--- src/rtl/qam16_rx_frame_ctrl.sv ---
// QAM16 receive frame sequencer: hunts for a sync word, reads a 16-bit length header,
// then emits that many 32-bit payload words with sop/eop framing and status pulses.
module qam16_rx_frame_ctrl #(
    parameter logic [31:0] SYNC_WORD = 32'hA5F03C96,
    parameter int unsigned MAX_LEN   = 1024,
    parameter int unsigned TIMEOUT   = 255
) (
    input  logic        CLK,
    input  logic        RST,
    input  logic        en,
    input  logic        valid_i,
    input  logic [3:0]  sym_i,
    output logic        valid_o,
    output logic [31:0] data_o,
    output logic        sop_o,
    output logic        eop_o,
    output logic        frame_done,
    output logic        abort,
    output logic        len_err,
    output logic        busy,
    output logic [15:0] frame_cnt
);

    localparam logic [1:0] HUNT    = 2'd0;
    localparam logic [1:0] HEADER  = 2'd1;
    localparam logic [1:0] PAYLOAD = 2'd2;

    localparam int unsigned LEN_W  = 16;
    localparam int unsigned FILL_W = 4;
    localparam logic [LEN_W-1:0]  MAX_LEN_V = LEN_W'(MAX_LEN);
    localparam logic [LEN_W-1:0]  IDLE_LAST = LEN_W'(TIMEOUT - 1);
    localparam logic [FILL_W-1:0] FILL_FULL = FILL_W'(8);

    logic [1:0]        state, state_d;
    logic [31:0]       shreg, shreg_d, shifted;
    logic [FILL_W-1:0] fill, fill_d;
    logic [LEN_W-1:0]  idle, idle_d;
    logic [LEN_W-1:0]  len, len_d;
    logic [LEN_W-1:0]  wcnt, wcnt_d;
    logic [2:0]        ncnt, ncnt_d;
    logic [31:0]       data_d;
    logic [15:0]       cnt_d;
    logic              valid_d, sop_d, eop_d, done_d, abort_d, len_err_d, busy_d;

    assign shifted = {shreg[27:0], sym_i};

    // State register and all registered outputs
    always_ff @(posedge CLK or posedge RST) begin
        if (RST) begin
            state      <= HUNT;
            shreg      <= '0;
            fill       <= '0;
            idle       <= '0;
            len        <= '0;
            wcnt       <= '0;
            ncnt       <= '0;
            valid_o    <= 1'b0;
            data_o     <= '0;
            sop_o      <= 1'b0;
            eop_o      <= 1'b0;
            frame_done <= 1'b0;
            abort      <= 1'b0;
            len_err    <= 1'b0;
            busy       <= 1'b0;
            frame_cnt  <= '0;
        end else begin
            state      <= state_d;
            shreg      <= shreg_d;
            fill       <= fill_d;
            idle       <= idle_d;
            len        <= len_d;
            wcnt       <= wcnt_d;
            ncnt       <= ncnt_d;
            valid_o    <= valid_d;
            data_o     <= data_d;
            sop_o      <= sop_d;
            eop_o      <= eop_d;
            frame_done <= done_d;
            abort      <= abort_d;
            len_err    <= len_err_d;
            busy       <= busy_d;
            frame_cnt  <= cnt_d;
        end
    end

    // Next-state and output decode; every return to HUNT wipes the hunt history
    always_comb begin
        state_d   = state;
        shreg_d   = shreg;
        fill_d    = fill;
        idle_d    = idle;
        len_d     = len;
        wcnt_d    = wcnt;
        ncnt_d    = ncnt;
        data_d    = data_o;
        cnt_d     = frame_cnt;
        valid_d   = 1'b0;
        sop_d     = 1'b0;
        eop_d     = 1'b0;
        done_d    = 1'b0;
        abort_d   = 1'b0;
        len_err_d = 1'b0;

        if (!en) begin
            abort_d = (state != HUNT);
            state_d = HUNT;
            shreg_d = '0;
            fill_d  = '0;
            idle_d  = '0;
        end else begin
            case (state)
                HUNT: begin
                    if (valid_i) begin
                        shreg_d = shifted;
                        fill_d  = (fill == FILL_FULL) ? FILL_FULL : fill + FILL_W'(1);
                        if (shifted == SYNC_WORD && fill_d == FILL_FULL) begin
                            state_d = HEADER;
                            ncnt_d  = '0;
                            idle_d  = '0;
                        end
                    end
                end
                HEADER, PAYLOAD: begin
                    if (valid_i) begin
                        idle_d  = '0;
                        shreg_d = shifted;
                        ncnt_d  = ncnt + 3'd1;
                        if (state == HEADER && ncnt == 3'd3) begin
                            if (shifted[15:0] == '0 || shifted[15:0] > MAX_LEN_V) begin
                                len_err_d = 1'b1;
                                state_d   = HUNT;
                                shreg_d   = '0;
                                fill_d    = '0;
                            end else begin
                                len_d   = shifted[15:0];
                                wcnt_d  = '0;
                                ncnt_d  = '0;
                                state_d = PAYLOAD;
                            end
                        end else if (state == PAYLOAD && ncnt == 3'd7) begin
                            valid_d = 1'b1;
                            data_d  = shifted;
                            sop_d   = (wcnt == '0);
                            eop_d   = (wcnt == len - LEN_W'(1));
                            wcnt_d  = wcnt + LEN_W'(1);
                            if (eop_d) begin
                                done_d  = 1'b1;
                                cnt_d   = frame_cnt + 16'd1;
                                state_d = HUNT;
                                shreg_d = '0;
                                fill_d  = '0;
                            end
                        end
                    end else if (idle == IDLE_LAST) begin
                        abort_d = 1'b1;
                        state_d = HUNT;
                        shreg_d = '0;
                        fill_d  = '0;
                        idle_d  = '0;
                    end else begin
                        idle_d = idle + LEN_W'(1);
                    end
                end
                default: begin
                    state_d = HUNT;
                    shreg_d = '0;
                    fill_d  = '0;
                    idle_d  = '0;
                end
            endcase
        end

        busy_d = (state_d != HUNT);
    end

endmodule

--- config.mk ---
export PLATFORM = asap7
export DESIGN_NAME = qam16_rx_frame_ctrl
export DESIGN_NICKNAME = d
export VERILOG_FILES = /design/src/rtl/qam16_rx_frame_ctrl.sv
export SDC_FILE = /design/constraint.sdc
export NUM_CORES = 1
export LEC_CHECK = 0
export ABC_AREA = 0
export BUFFER_PORTS_ARGS = -buffer_cell BUFx2_ASAP7_75t_R
export CAP_MARGIN = 25
export CELL_PAD_IN_SITES_DETAIL_PLACEMENT = 0
export CELL_PAD_IN_SITES_GLOBAL_PLACEMENT = 1
export CORE_UTILIZATION = 45
export CORNER = BC
export CTS_CLUSTER_SIZE = 28
export DETAILED_ROUTE_END_ITERATION = 8
export GPL_ROUTABILITY_DRIVEN = 0
export MAX_ROUTING_LAYER = M5
export PLACE_DENSITY = 0.84
export SETUP_SLACK_MARGIN = 2.0
export SLEW_MARGIN = 20
export SYNTH_ARGS = -nofsm -noshare
export SYNTH_HDL_FRONTEND = slang
export SYNTH_SLANG_ARGS = --single-unit
--- constraint.sdc ---
# times in ps, capacitances in fF
create_clock -name CLK -period 329 [get_ports CLK]
set_input_delay 82.25 -clock CLK [delete_from_list [all_inputs] [get_ports CLK]]
set_output_delay 82.25 -clock CLK [all_outputs]
set_load 0.5 [all_outputs]
--- asap7_excerpts/config.mk ---
# Excerpt of asap7/config.mk
# A value set with ?= is a default, which the design's own settings replace.
export DONT_USE_CELLS          = *x1p*_ASAP7* *xp*_ASAP7*
export DONT_USE_CELLS          += SDF* ICG*
export IO_PLACER_H             ?= M4
export IO_PLACER_V             ?= M5
export MIN_ROUTING_LAYER       ?= M2
export MIN_CLK_ROUTING_LAYER   ?= M4
export MAX_ROUTING_LAYER       ?= M7
--- asap7_excerpts/tech.lef ---
# Excerpt of asap7/lef/asap7_tech_1x_201209.lef
LAYER M1
  TYPE ROUTING ;
  DIRECTION VERTICAL ;
  PITCH 0.036 ;
  WIDTH 0.018 ;
END M1
LAYER M2
  TYPE ROUTING ;
  DIRECTION HORIZONTAL ;
  WIDTH 0.018 ;
  PITCH 0.045 0.036 ;
END M2
LAYER M3
  TYPE ROUTING ;
  DIRECTION VERTICAL ;
  PITCH 0.036 ;
  WIDTH 0.018 ;
END M3
LAYER M4
  TYPE ROUTING ;
  DIRECTION HORIZONTAL ;
  PITCH 0.048 ;
  WIDTH 0.024 ;
END M4
LAYER M5
  TYPE ROUTING ;
  DIRECTION VERTICAL ;
  PITCH 0.048 ;
  WIDTH 0.024 ;
END M5
LAYER M6
  TYPE ROUTING ;
  DIRECTION HORIZONTAL ;
  PITCH 0.064 ;
  WIDTH 0.032 ;
END M6
LAYER M7
  TYPE ROUTING ;
  DIRECTION VERTICAL ;
  PITCH 0.064 ;
  WIDTH 0.032 ;
  TYPE ROUTING ;
  DIRECTION VERTICAL ;
END M7
# Excerpt of asap7/lef/asap7sc7p5t_28_R_1x_220121a.lef
SITE asap7sc7p5t
  CLASS CORE ;
  SIZE 0.054 BY 0.270 ;
END asap7sc7p5t
--- asap7_excerpts/setRC.tcl ---
# Excerpt of asap7/setRC.tcl
# Resistance in kohm and capacitance in fF, per um of wire. Final timing uses extracted values instead.
set_layer_rc -layer M2 -resistance 4.62311E-02 -capacitance 1.84542E-01
set_layer_rc -layer M3 -resistance 3.63251E-02 -capacitance 1.53955E-01
set_layer_rc -layer M4 -resistance 2.03083E-02 -capacitance 1.89434E-01
set_layer_rc -layer M5 -resistance 1.93005E-02 -capacitance 1.71593E-01
set_layer_rc -layer M6 -resistance 1.18619E-02 -capacitance 1.76146E-01
set_layer_rc -layer M7 -resistance 1.25311E-02 -capacitance 1.47030E-01
set_wire_rc -signal -resistance 3.23151E-02 -capacitance 1.73323E-01
set_wire_rc -clock -resistance 5.13971E-02 -capacitance 1.44549E-01
--- asap7_excerpts/cells.lib ---
/* Excerpt of the cell library that the flow read, with its values unchanged. Cells: for some kinds
   of gate, the type with the most instances after synthesis (run 1). It also covers part of the
   worst setup path after synthesis (run 1). Some of that path's arcs have their delay table, with
   only the index points near the path's slews and loads. The other tables are samples, cut to their
   first index points. All files have the units and conditions of the first. Everything else is left
   out. */
/* asap7/lib/NLDM/asap7sc7p5t_INVBUF_RVT_FF_nldm_220122.lib.gz */
library (asap7sc7p5t_INVBUF_RVT_FF_nldm_211120) {
  delay_model : table_lookup;
  capacitive_load_unit (1,ff);
  leakage_power_unit : "1pW";
  time_unit : "1ps";
  voltage_unit : "1V";
  nom_temperature : 0;
  nom_voltage : 0.77;
  operating_conditions (PVT_0P77V_0C) {
    process : 1;
    temperature : 0;
    voltage : 0.77;
  }
  lu_table_template (delay_template_7x7_x1) {
    variable_1 : input_net_transition;
    variable_2 : total_output_net_capacitance;
  }
  cell (BUFx6f_ASAP7_75t_R) {
    area : 0.1458;
    pin (Y) {
      direction : output;
      function : "A";
      timing () {
        related_pin : "A";
        timing_sense : positive_unate;
        timing_type : combinational;
        cell_rise (delay_template_7x7_x1) {
          index_1 ("5, 10, 20");
          index_2 ("5.76, 11.52");
          values ( \
            "12.8783, 15.8158", \
            "14.4453, 17.3573", \
            "17.0001, 19.9247" \
          );
        }
      }
    }
    pin (A) {
      direction : input;
      capacitance : 1.33316;
    }
  }
  cell (INVx1_ASAP7_75t_R) {
    area : 0.04374;
    leakage_power () {
      value : 32.6162;
    }
    pin (Y) {
      direction : output;
      function : "!A";
    }
    pin (A) {
      direction : input;
      capacitance : 0.683716;
    }
  }
}
/* asap7/lib/NLDM/asap7sc7p5t_OA_RVT_FF_nldm_211120.lib.gz */
library (asap7sc7p5t_OA_RVT_FF_nldm_211120) {
  cell (OA21x2_ASAP7_75t_R) {
    area : 0.10206;
    leakage_power () {
      value : 118.393;
    }
    pin (Y) {
      direction : output;
      function : "(A1 * B) + (A2 * B)";
    }
    pin (A1) {
      direction : input;
      capacitance : 0.618357;
    }
    pin (A2) {
      direction : input;
      capacitance : 0.64849;
    }
    pin (B) {
      direction : input;
      capacitance : 0.636321;
    }
  }
}
/* asap7/lib/NLDM/asap7sc7p5t_SIMPLE_RVT_FF_nldm_211120.lib.gz */
library (asap7sc7p5t_SIMPLE_RVT_FF_nldm_250407) {
  lu_table_template (delay_template_7x7) {
    variable_1 : input_net_transition;
    variable_2 : total_output_net_capacitance;
  }
  cell (AND5x1_ASAP7_75t_R) {
    area : 0.11664;
    pin (Y) {
      direction : output;
      function : "(A * B * C * D * E)";
      timing () {
        related_pin : "D";
        timing_sense : positive_unate;
        timing_type : combinational;
        cell_rise (delay_template_7x7) {
          index_1 ("10, 20");
          index_2 ("5.76, 11.52");
          values ( \
            "43.6827, 59.6158", \
            "45.0067, 60.9195" \
          );
        }
      }
    }
    pin (A) {
      direction : input;
      capacitance : 0.565781;
    }
    pin (B) {
      direction : input;
      capacitance : 0.521039;
    }
    pin (C) {
      direction : input;
      capacitance : 0.519626;
    }
    pin (D) {
      direction : input;
      capacitance : 0.519304;
    }
    pin (E) {
      direction : input;
      capacitance : 0.560405;
    }
  }
  cell (NAND2x1_ASAP7_75t_R) {
    area : 0.08748;
    cell_leakage_power : 73.0228;
    leakage_power () {
      value : 73.0228;
    }
    pin (Y) {
      direction : output;
      function : "(!A) + (!B)";
    }
    pin (A) {
      direction : input;
      capacitance : 1.07898;
    }
    pin (B) {
      direction : input;
      capacitance : 1.08055;
    }
  }
  cell (OR4x1_ASAP7_75t_R) {
    area : 0.10206;
    pin (Y) {
      direction : output;
      function : "(A) + (B) + (C) + (D)";
      timing () {
        related_pin : "D";
        timing_sense : positive_unate;
        timing_type : combinational;
        cell_fall (delay_template_7x7) {
          index_1 ("5, 10, 20");
          index_2 ("0.72, 1.44, 2.88");
          values ( \
            "25.4774, 28.3551, 33.0621", \
            "26.2724, 29.148, 33.85", \
            "27.7786, 30.6621, 35.3639" \
          );
        }
      }
    }
    pin (A) {
      direction : input;
      capacitance : 0.65693;
    }
    pin (B) {
      direction : input;
      capacitance : 0.613645;
    }
    pin (C) {
      direction : input;
      capacitance : 0.612334;
    }
    pin (D) {
      direction : input;
      capacitance : 0.630443;
    }
  }
  cell (XNOR2x1_ASAP7_75t_R) {
    area : 0.17496;
    pin (Y) {
      direction : output;
      function : "(A * B) + (!A * !B)";
      timing () {
        related_pin : "A";
        timing_sense : non_unate;
        timing_type : combinational;
        cell_fall (delay_template_7x7) {
          index_1 ("10, 20");
          index_2 ("0.72, 1.44, 2.88, 5.76");
          values ( \
            "6.69695, 8.47834, 11.5695, 17.5061", \
            "7.65984, 9.68795, 13.2087, 19.3626" \
          );
        }
      }
    }
    pin (A) {
      direction : input;
      capacitance : 1.68122;
    }
    pin (B) {
      direction : input;
      capacitance : 1.69924;
    }
  }
}
/* asap7/lib/NLDM/asap7sc7p5t_SEQ_RVT_FF_nldm_220123.lib */
library (asap7sc7p5t_SEQ_RVT_FF_nldm_220123) {
  power_lut_template (passive_power_template_7x1) {
    variable_1 : input_transition_time;
  }
  cell (DFFASRHQNx1_ASAP7_75t_R) {
    area : 0.37908;
    leakage_power () {
      value : 190.671;
    }
    pin (QN) {
      direction : output;
      function : "IQN";
    }
    pin (CLK) {
      direction : input;
      capacitance : 0.503152;
      internal_power () {
        when : "(!D * !RESETN * !SETN * !QN)";
        rise_power (passive_power_template_7x1) {
          index_1 ("5, 10");
          values ( \
            "0.3345, 0.32966" \
          );
        }
      }
    }
    pin (D) {
      direction : input;
      capacitance : 0.623429;
    }
    pin (RESETN) {
      direction : input;
      capacitance : 0.802909;
    }
    pin (SETN) {
      direction : input;
      capacitance : 1.16446;
    }
    ff (IQN,IQNN) {
      clear : "!SETN";
      clocked_on : "CLK";
      next_state : "!D";
      preset : "!RESETN";
    }
  }
}
---- Yosys cells after proc, flatten, opt, wreduce, memory -nomap -nowiden ----
Index checks and enable logic that the tools add are counted.
operators by class
  add/sub/neg operators ................... 6
  $lt $le $gt $ge ......................... 1
  equal/unequal tests ..................... 19
  mux-type cells .......................... 74
  bitwise operators ....................... 2
  reduce and logical (&&, ||, !) cells .... 20
operators by type and width
  operator               count
  $mux 28                8
  $mux 16                8
  $pmux 28 s2            1
  $add 16x1->16 const B  3
  $mux 4                 9
  $eq 32x32->1 const B   1
  $logic_not 16->1       2
  $pmux 16 s2            1
  $mux 1                 30
  $reduce_and 5->1       5
  $mux 2                 9
  $eq 16x16->1           1
  $eq 16x8->1 const B    1
  $gt 16x11->1 const B   1
  $sub 16x1->16 const B  1
  $mux 3                 5
  $ne 5x5->1 const B     3
  $eq 4x4->1 const B     2
  $ne 2x2->1 const B     4
  $pmux 4 s2             1
  $reduce_bool 2->1      4
  $ne 3x3->1 const B     2
  $pmux 3 s2             1
  $reduce_and 6->1       1
  14 further kinds       18
storage, ports and cells
  register bits after elaboration ......... 140
  bits of input ports ..................... 8
  output and inout port bits .............. 55
  logic and storage cells ................. 138

---- Depth between registers and ports, before layout ----
Gate-level depths: netlist (run 1).
  depth in word-level cells ............... 9
  gate-level depth with buffers ........... 12
  mapped depth without buffers ............ 8

---- Least setup slack after synthesis (run 1) ----
No wires, ideal clock.
  kind .................................... register -> register
  from .................................... register len[2]
  to ...................................... register frame_cnt[13]
  arrival time ............................ 302.1 ps
  required time ........................... 313.8 ps
  path slack .............................. 11.7 ps
  stages on the path, launching flop included .. 11
  period minus slack after synthesis ...... 317.3 ps
  cell sequence ........................... DFFASRHQNx1 AND4x1 BUFx6f AND5x1 XNOR2x1 OR5x1 OR5x1 BUFx6f OR4x2 OR4x1 XNOR2x1
on the way
  longest elaborated chain between the ends .. 3
RTL lines
  element                     RTL line  text
  from (decl)                 38        logic [LEN_W-1:0] len, len_d;
  from (signal assigned)      71        len <= len_d;
  $sub 16x1->16               144       eop_d = (wcnt == len - LEN_W'(1));
  $eq 16x16->1                144
  $reduce_and 6->1 (no line)  --
  to (signal assigned)        82        frame_cnt <= cnt_d;
  to (decl)                   21        output logic [15:0] frame_cnt
No other way between the ends.
A chain may end at the register's enable or synchronous reset.

---- Worst setup path in the final report (run 1) ----
  from .................................... register len[3]
  to ...................................... register frame_cnt[13]
The elaborated chain is that of the path after synthesis.

---- The excerpt's cells in the synthesized netlist (run 1) ----
instances and area
  cell type                      count  area (µm²)
  DFFASRHQNx1                    139    52.692
  INVx1                          100    4.374
  OA21x2                         54     5.511
  NAND2x1                        44     3.849
  AND5x1                         15     1.750
  OR4x1                          14     1.429
  BUFx6f                         7      1.021
  XNOR2x1                        3      0.525
  types not in the excerpt (31)  353    38.564
  all cells                      729    109.714

---- Slew, load and delay along the worst setup path after synthesis (run 1) ----
No wires, ideal clock.
start of the path
  kind .................................... register -> register
  launch clock arrival .................... 0.0 ps
arc by arc
  cell type    timing arc  edges         input transition (ps)  fanout  output load (fF)  cell delay (ps)
  DFFASRHQNx1  CLK -> QN   rise -> rise  0.0                    6       5.02              52.0
  AND4x1       C -> Y      rise -> rise  39.6                   1       1.33              28.1
  BUFx6f       A -> Y      rise -> rise  14.7                   10      8.74              17.1
  AND5x1       D -> Y      rise -> rise  12.3                   1       1.64              32.6
  XNOR2x1      A -> Y      rise -> fall  18.0                   2       1.80              10.3
  OR5x1        E -> Y      fall -> fall  13.6                   2       1.04              34.3
  OR5x1        C -> Y      fall -> fall  13.1                   1       1.33              33.9
  BUFx6f       A -> Y      fall -> fall  14.7                   10      7.58              17.3
  OR4x2        C -> Y      fall -> fall  10.0                   4       3.27              36.0
  OR4x1        D -> Y      fall -> fall  17.1                   1       1.70              31.1
  XNOR2x1      B -> Y      fall -> rise  15.3                   1       0.62              9.4
end of the path
  arrival time ............................ 302.1 ps
  required time ........................... 313.8 ps
  path slack .............................. 11.7 ps

==> results.yml, run 1 <==
power_and_ir_drop:
  seq_power_share: 0.370
  p_switching_w: 0.000401
  power_density_nw_per_um2: 9400
  internal_power_w: 0.000822
  vdd_drop_max_mv: 4.45
  swShare: 0.328
  power.leakage_nw: 67.3
  clkPwrFrac: 0.545
  comb_power_share: 0.085
detailed_routing:
  drt_iter0_markers: 144
  wl_mm: 2.06
  wl_per_cell_um: 1.94
  firstDrtPassIters: 4
  routed_via_density: 6.94
  ant_nets: 0
  num_vias: 7373
  drc: 0
clock_tree:
  clock_latency_ps: 63
  cts_resized: 0
  cts_max_level: 4
  cts_tree: "built"
  clock_path_buffers: 2
  ctsHoldBuffers: 0
  numCtsBuffers: 17
  cts_setup_buffers: 0
  cts_sinks: 139
  clock-root-buffer: "BUFx4"
  clkTransAtPathRegs_ps: 13
floorplanning:
  dieArea_um2: 310
  row_count: 57
  start_util: 0.458
  die_h_um: 17.6
  io_pins: 63
  core_area_um2: 239
  die_x_um: 17.6
place:
  dpl.hpwl_mm: 1.50
  place_inst: 1031
  port_buffers: 62
sta:
  clock-skew-final_ps: 4.47
  final_max_slew_viol_count: 0
  finalHoldViolations: 0
  max_freq_ghz: 3.24
  relSlewSlack: 0.566
  setup_violations: 0
  post-route-period-util: 0.939
  timing.final.crit_period_ps: 309
  final.setup.tns_ps: 0
  rsz0062_at_grt: "no"
  tightest_slew_ps: 139
setup_path:
  critPathKind: "register to register"
  worst-path-buf-inv: 0
  r2r_start: "len[3]"
  max_stage_delay_ps: 55
  timing.rr.end: "frame_cnt[13]"
  critPathSlowestCell: "DFFASRHQNx1"
  reg2regPathDepth: 8
  crit_family: "simple AND/OR/NAND/NOR gates"
  r2r_slack_ps: 20
  path_cells: "AND4x1 > AND5x1 > XNOR2x1 > OR5x1 > OR5x1 > OR4x2 > OR4x1 > XNOR2x1"
  start_kind: "register"
  endpoint_kind: "register"
  critPathRequiredTime_ps: 377
  crit_fanout: 5
  arrival_ps: 357
min_path:
  hold_class: "input port to register"
  min_path_cells: 3
  hold_end: "shreg[0]"
  hold_start: "sym_i[0]"
synth:
  yosys_warnings: 1
  yosysSeqAreaShare: 0.480
  syn_area_per_cell_um2: 0.151
  synth_cell_types: 39
  syn_inst: 729
  synth_area_um2: 110
  synth_seq_cells: 139
  synth_flop_cell: "DFFASRHQNx1"
  async_flop_share: 1.00
finish:
  multi_input_area_um2: 48.8
  register_area_um2: 52.7
  antenna_cells: 0
  drive_above_1_share: 0.291
  finalNonFillerCells: 1063
  area_growth_pct: 18.6
  nets: 944
  fillers: 1239
flow_run:
  maxCapViolations: 0
grt:
  grt_usage: 0.108
  grt_pass1_wl_mm: 3.32
  first_global_vias: 6638
  grt_max_degree: 57
  grt-ovfl-total: 0
outcome:
  run_status: "finished, final reports clean"
[how the worst max path moves through the flow]
| stage | from | end | slack (ps) | depth (start not counted) |
|---|---|---|---|---|
| floorplan | len[2] | frame_cnt[13] | 12 | 10 |
| global placement | sym_i[0] | wcnt[4] | 18 | 10 |
| detailed placement | sym_i[0] | wcnt[8] | 16 | 10 |
| CTS | len[3] | frame_cnt[13] | 21 | 8 |
| global route | len[3] | frame_cnt[13] | 13 | 8 |
| finish | len[3] | frame_cnt[13] | 20 | 8 |
[registers in the layout (all words and copies together), names as in the netlist, 3 cells and up]
name,flops
wcnt,16
frame_cnt,16
len,16
ncnt,3
data_o,32
fill,4
shreg,28
idle,16
[power groups by stage]
stage                     Sequential [W]  Clock (W)  Combinational [W]
after floorplan                 0.000463          0          0.0000778
after global placement          0.000463          0           0.000104
after detailed placement        0.000463          0           0.000104
after CTS                       0.000453   0.000672           0.000104
after global routing            0.000453   0.000692           0.000111
final                           0.000452   0.000667           0.000104
[logic make-up (layout without fill, tap and decap cells)]
logic type,after synthesis,count (layout),synth area share
AOI/OAI and AO/OA,161,161,0.172
DFF,139,139,0.480
xor gates and xnor gates,46,46,0.0676
other,1,139,0.000399
buffers and inverters,144,226,0.0742
and+or+nand+nor,238,238,0.206
[Yosys cell counts (15+ instances only)]
| library cell | count | share of area |
|---|---|---|
| OAI21x1 | 24 | 0.026 |
| OA21x2 | 54 | 0.050 |
| INVx1 | 100 | 0.040 |
| XNOR2x2 | 24 | 0.035 |
| AND5x1 | 15 | 0.016 |
| OR3x1 | 40 | 0.032 |
| OAI22x1 | 29 | 0.039 |
| DFFASRHQNx1 | 139 | 0.48 |
| NAND2x1 | 44 | 0.035 |
| AND3x1 | 31 | 0.025 |
| XOR2x2 | 19 | 0.028 |
| AND2x2 | 23 | 0.018 |
| AOI21x1 | 15 | 0.016 |
| AO21x1 | 24 | 0.019 |
| BUFx2 | 36 | 0.024 |
| AND4x1 | 15 | 0.014 |
| NOR2x1 | 20 | 0.016 |
[worst reg2reg max path, delay by kind of cell (launching register included)]
kind | cells | stage delay, ps
flops | 1 | 55
xor+xnor | 2 | 22
simple gates | 6 | 219
[routing by layer]
layer	global-route usage	wire length [um]
M2	0.198	829
M4	0.0208	142
M7	-	0
M5	0.0212	51
M6	-	0
M3	0.167	1040
[through the flow]
step	hold slack (ps)	instance area, um^2	setup slack [ps]	util	power (W)
detailed placement	39.0	123	15.6	0.514	0.000567
CTS	33.6	130	21.2	0.544	0.00123
global placement	38.7	123	18.3	0.514	0.000566
global route	33.1	130	12.9	0.544	0.00126
floorplan	37.6	116	11.7	-	0.000541
finish	34.9	130	19.9	0.544	0.00122
[placed cells by master, fill, tap and decap left out, drive strengths merged, types with 20 or more instances in the layout]
cell,n
DFFASRHQN,139
INV,105
BUF,112
TIEHI,139
AND3,31
AND2,23
OA21,54
OAI21,24
XNOR2,27
NAND2,44
OR3,42
AO21,24
OAI22,29
NOR2,20
[layout make-up]
| type | instances | share of cell area |
|---|---|---|
| Timing Repair Buffer | 94 | 0.0589 |
| Sequential cell | 139 | 0.405 |
| Tap cell | 114 | 0.0256 |
| Clock buffer | 18 | 0.0272 |
| Inverter | 100 | 0.0338 |
| Clock inverter | 14 | 0.0272 |
| Multi-Input combinational cell | 445 | 0.375 |
| Tie cell | 139 | 0.0467 |
Note: power is estimated with default switching activity, not from simulation.
==> inputs of run 2 (changes only) <==
--- a/config.mk
+++ b/config.mk
@@ -10,13 +10,13 @@
 export CAP_MARGIN = 25
 export CELL_PAD_IN_SITES_DETAIL_PLACEMENT = 0
 export CELL_PAD_IN_SITES_GLOBAL_PLACEMENT = 1
-export CORE_UTILIZATION = 45
+export CORE_UTILIZATION = 50
 export CORNER = BC
 export CTS_CLUSTER_SIZE = 28
 export DETAILED_ROUTE_END_ITERATION = 8
 export GPL_ROUTABILITY_DRIVEN = 0
 export MAX_ROUTING_LAYER = M5
-export PLACE_DENSITY = 0.84
+export PLACE_DENSITY = 0.88
 export SETUP_SLACK_MARGIN = 2.0
 export SLEW_MARGIN = 20
 export SYNTH_ARGS = -nofsm -noshare
==> constraint.sdc (replaced) <==
# times in ps, capacitances in fF
create_clock -name CLK -period 364 [get_ports CLK]
set_input_delay 91 -clock CLK [delete_from_list [all_inputs] [get_ports CLK]]
set_output_delay 91 -clock CLK [all_outputs]
set_load 0.5 [all_outputs]
==> run 2 against run 1 <==
Compared with the run above: global-route usage rose by 0.83 points; combinational power shrank 15%; worst setup slack improved by 20 ps; critical endpoint unchanged; critical path type unchanged; routed wire length down 1.6%; largest power group unchanged; highest routed layer unchanged; fmax down 4.5%.
==> results.yml, run 2 (synthesized netlist as in run 1, its figures left out) <==
floorplanning:
  io_pins: 63
  die_h_um: 16.8
  start_util: 0.510
  core_area_um2: 215
  row_count: 54
  die_x_um: 16.8
  dieArea_um2: 283
grt:
  grt_max_degree: 51
  first_global_vias: 6699
  grt-ovfl-total: 0
  grt_pass1_wl_mm: 3.31
  grt_usage: 0.117
clock_tree:
  cts_tree: "built"
  clock_latency_ps: 63
  clock-root-buffer: "BUFx4"
  clkTransAtPathRegs_ps: 12
  cts_sinks: 139
  cts_setup_buffers: 0
  cts_max_level: 4
  clock_path_buffers: 2
  ctsHoldBuffers: 0
  numCtsBuffers: 17
  cts_resized: 0
finish:
  nets: 931
  register_area_um2: 52.7
  drive_above_1_share: 0.280
  regMostFlops: "data_o"
  final_cell_mix: "DFFASRHQNx1, TIEHIx1, INVx1, BUFx2, OA21x2"
  largest_reg_flops: 32
  multi_input_area_um2: 48.8
  fillers: 1161
  area_growth_pct: 15.5
  top_regs: "data_o: 32 flops, shreg: 28 flops"
  antenna_cells: 0
setup_path:
  timing.rr.end: "frame_cnt[13]"
  r2r_slack_ps: 40
  path_cells: "AND4x1 > AND3x1 > XOR2x2 > OR5x1 > OR5x1 > OR4x2 > OR4x1 > XNOR2x1"
  crit_top_cell: "OR5x1"
  cp-startpoint: "len[2]"
  crit_family: "simple AND/OR/NAND/NOR gates"
  path_depth: 8
  max_stage_delay_ps: 57
  critPathSlowestCell: "DFFASRHQNx1"
  arrival_ps: 371
  worst-path-buf-inv: 0
  critPathKind: "register to register"
  crit_fanout: 7
  r2r_start: "len[2]"
  start_kind: "register"
  reg2regPathDepth: 8
  endpoint_kind: "register"
  critPathRequiredTime_ps: 411
detailed_routing:
  drc: 0
  wl_per_cell_um: 1.94
  routed_via_density: 6.93
  ant_nets: 0
  drt_iter0_markers: 229
  wl_mm: 2.03
  firstDrtPassIters: 4
  num_vias: 7231
sta:
  post-route-period-util: 0.890
  setup_violations: 0
  max_freq_ghz: 3.09
  rsz0062_at_grt: "no"
  final.setup.tns_ps: 0
  tightest_slew_ps: 128
  timing.final.crit_period_ps: 324
  finalHoldViolations: 0
  relSlewSlack: 0.599
  clock-skew-final_ps: 4.53
  final_max_slew_viol_count: 0
place:
  dpl.hpwl_mm: 1.50
  port_buffers: 62
min_path:
  hold_start: "shreg[27]"
  hold_class: "register to register"
  min_path_cells: 1
  hold_end: "shreg[27]"
power_and_ir_drop:
  p_total_w: 0.00105
  power.leakage_nw: 65.2
  power_density_nw_per_um2: 8290
  vdd_drop_max_mv: 3.48
flow_run:
  maxCapViolations: 0
outcome:
  run_status: "finished, final reports clean"
[run 2: area by class of cell]
cell class              count  area share
tie cells                 139      0.0480
repair buffers             81      0.0506
inverters                 100      0.0347
multi-input cells         445       0.385
clock inverters            14      0.0141
well taps                 108      0.0248
clock buffers              17      0.0266
flip-flops and latches    139       0.416
[run 2: routing by layer]
metal	track usage	wire, um	vias to the layer above	share of wire
M1	-	-	2729	-
M2	0.208	767	4098	0.38
M3	0.183	1040	343	0.51
M4	0.0207	161	61	0.079
M5	0.0249	58	0	0.029
M6	-	0	0	0
M7	-	0	-	0
[run 2: worst max-delay path by stage]
| stage | endpoint | slack (ps) |
|---|---|---|
| 6_report | frame_cnt[13] | 40 |
| 5_1_grt | frame_cnt[13] | 33 |
| 4_1_cts | frame_cnt[13] | 42 |
| 3_5_place_dp | wcnt[4] | 40 |
| 3_3_place_gp | wcnt[10] | 42 |
| 2_1_floorplan | abort | 14 |
[run 2: power breakdown]
part,leakage [nW],total [W],internal [W],switching [W]
registers,15.3,0.000412,0.000399,0.0000129
clock network,4.27,0.000550,0.000287,0.000263
logic,45.6,0.0000887,0.0000329,0.0000558
total,65.2,0.00105,0.000719,0.000332
[run 2: metrics by stage]
step | setup slack, ps | hold WS, ps | util | instances | cell area, um^2
6_report | 40.2 | 39.3 | 0.590 | 1043 | 127
4_1_cts | 42.5 | 39.2 | 0.590 | 1043 | 127
5_1_grt | 32.8 | 39.9 | 0.590 | 1043 | 127
3_5_place_dp | 39.8 | 39.1 | 0.566 | 1012 | 122
3_3_place_gp | 42.3 | 38.8 | 0.566 | 1012 | 122
2_1_floorplan | 13.5 | 37.6 | - | 867 | 116
==> inputs of run 3 (changes only) <==
--- a/config.mk
+++ b/config.mk
@@ -10,13 +10,13 @@
 export CAP_MARGIN = 25
 export CELL_PAD_IN_SITES_DETAIL_PLACEMENT = 0
 export CELL_PAD_IN_SITES_GLOBAL_PLACEMENT = 1
-export CORE_UTILIZATION = 50
+export CORE_UTILIZATION = 41
 export CORNER = BC
 export CTS_CLUSTER_SIZE = 28
 export DETAILED_ROUTE_END_ITERATION = 8
 export GPL_ROUTABILITY_DRIVEN = 0
 export MAX_ROUTING_LAYER = M5
-export PLACE_DENSITY = 0.88
+export PLACE_DENSITY = 0.76
 export SETUP_SLACK_MARGIN = 2.0
 export SLEW_MARGIN = 20
 export SYNTH_ARGS = -nofsm -noshare
==> run 3 against run 2 <==
Compared with the run above: register-to-register slack worse by 4 ps; largest power group unchanged; clock power is 3% higher; critical path type unchanged; clock skew is 0.15 ps higher; sequential power hardly changed; design area is 0.25% higher; die area is 19% higher; final cell count is 0.96% higher; via count is 0.62% lower; worst setup slack worse by 3.5 ps; critical endpoint unchanged.
==> results.yml, run 3 (synthesized netlist as in run 1, its figures left out) <==
outcome:
  run_status: "finished, final reports clean"
clock_tree:
  clock_latency_ps: 63
  cts_tree: "built"
  clock_path_buffers: 2
  numCtsBuffers: 17
  clkTransAtPathRegs_ps: 15
  cts_resized: 0
  cts_setup_buffers: 0
  ctsHoldBuffers: 0
  cts_sinks: 139
  clock-root-buffer: "BUFx4"
  cts_max_level: 4
setup_path:
  endpoint_kind: "register"
  arrival_ps: 375
  critPathKind: "register to register"
  start_kind: "register"
  critPathRequiredTime_ps: 412
  crit_fanout: 7
power_and_ir_drop:
  vdd_drop_max_mv: 4.37
  power.leakage_nw: 65.0
  p_total_w: 0.00107
  power_density_nw_per_um2: 8410
detailed_routing:
  wl_mm: 2.08
  wl_per_cell_um: 1.98
  ant_nets: 0
  firstDrtPassIters: 4
  drc: 0
  drt_iter0_markers: 149
  num_vias: 7186
  routed_via_density: 6.82
finish:
  largest_reg_flops: 32
  nets: 929
  area_growth_pct: 15.8
  final_cell_mix: "DFFASRHQNx1, TIEHIx1, INVx1, BUFx2, OA21x2"
  regMostFlops: "data_o"
  antenna_cells: 0
  design_area_um2: 127
  top_regs: "data_o: 32 flops, shreg: 28 flops"
  fillers: 1323
  finalNonFillerCells: 1053
  drive_above_1_share: 0.279
floorplanning:
  io_pins: 63
  start_util: 0.415
  dieArea_um2: 337
  die_x_um: 18.4
  die_h_um: 18.4
  core_area_um2: 264
  row_count: 60
sta:
  max_freq_ghz: 3.05
  final.setup.tns_ps: 0
  tightest_slew_ps: 115
  final.setup.worst_slack_ps: 36.7
  post-route-period-util: 0.899
  final_max_slew_viol_count: 0
  setup_violations: 0
  clock-skew-final_ps: 4.68
  rsz0062_at_grt: "no"
  timing.final.crit_period_ps: 327
  relSlewSlack: 0.639
  finalHoldViolations: 0
grt:
  grt_pass1_wl_mm: 3.29
  grt-ovfl-total: 0
  grt_usage: 0.0972
  first_global_vias: 6491
  grt_max_degree: 48
min_path:
  hold_class: "register to register"
place:
  place_inst: 1022
  dpl.hpwl_mm: 1.53
  place_area_um2: 122
  port_buffers: 62
  place_ws_ps: 36.3
flow_run:
  maxCapViolations: 0
-- run 3: cell types whose count changed in the layout (fill, tap and decap cells not counted), sizes merged --
cell,previous run,this run
BUF,98,97
INV,112,111
-- run 3: layer usage --
layer	up-vias	part of all wire	routed length [um]	track usage
M7	-	0	0	-
M6	0	0	0	-
M5	0	0.022	46	0.0180
M4	44	0.060	125	0.0185
M3	286	0.51	1060	0.147
M2	4130	0.41	850	0.182
M1	2726	-	-	-
-- run 3: final timing paths --
check	depth (start not counted)	startpoint	slack [ps]	endpoint
setup reg to reg	8	len[6]	37	frame_cnt[13]
max in group asynchronous	3	RST	236	wcnt[7]
hold reg to reg	1	shreg[27]	39	shreg[27]
setup / recovery	8	len[6]	37	frame_cnt[13]
hold / removal	1	shreg[27]	39	shreg[27]
min in group asynchronous	2	RST	45	data_o[11]
-- run 3: where the power goes --
part	internal, W	total (W)	leakage, nW	switching (W)
clock network	0.000303	0.000568	4.44	0.000264
logic	0.0000329	0.0000886	45.3	0.0000557
registers	0.000399	0.000412	15.3	0.0000129
-- run 3: stage by stage --
| stage | hold WS, ps | util |
|---|---|---|
| after floorplan | 37.6 | - |
| after global placement | 38.7 | 0.461 |
| after global routing | 40.0 | 0.481 |
| final | 39.0 | 0.481 |
| after CTS | 39.3 | 0.481 |
| after detailed placement | 39.0 | 0.461 |
-- run 3: layout make-up --
type                    instances  area, um^2  area share
inverters                     100        4.40      0.0347
well taps                     120        3.50      0.0275
clock buffers                  18        3.60      0.0283
clock inverters                13        1.71      0.0134
flip-flops and latches        139        52.7       0.415
tie cells                     139        6.08      0.0478
multi-input cells             445        48.8       0.384
repair buffers                 79        6.24      0.0491
-- run 3: worst max-delay path, cell delays in order, from the launching register on --
cell,delay (ps)
DFFASRHQNx1,56
AND4x1,44
AND3x1,28
XOR2x2,21
OR5x1,33
OR5x1,46
OR4x2,41
OR4x1,32
XNOR2x1,10
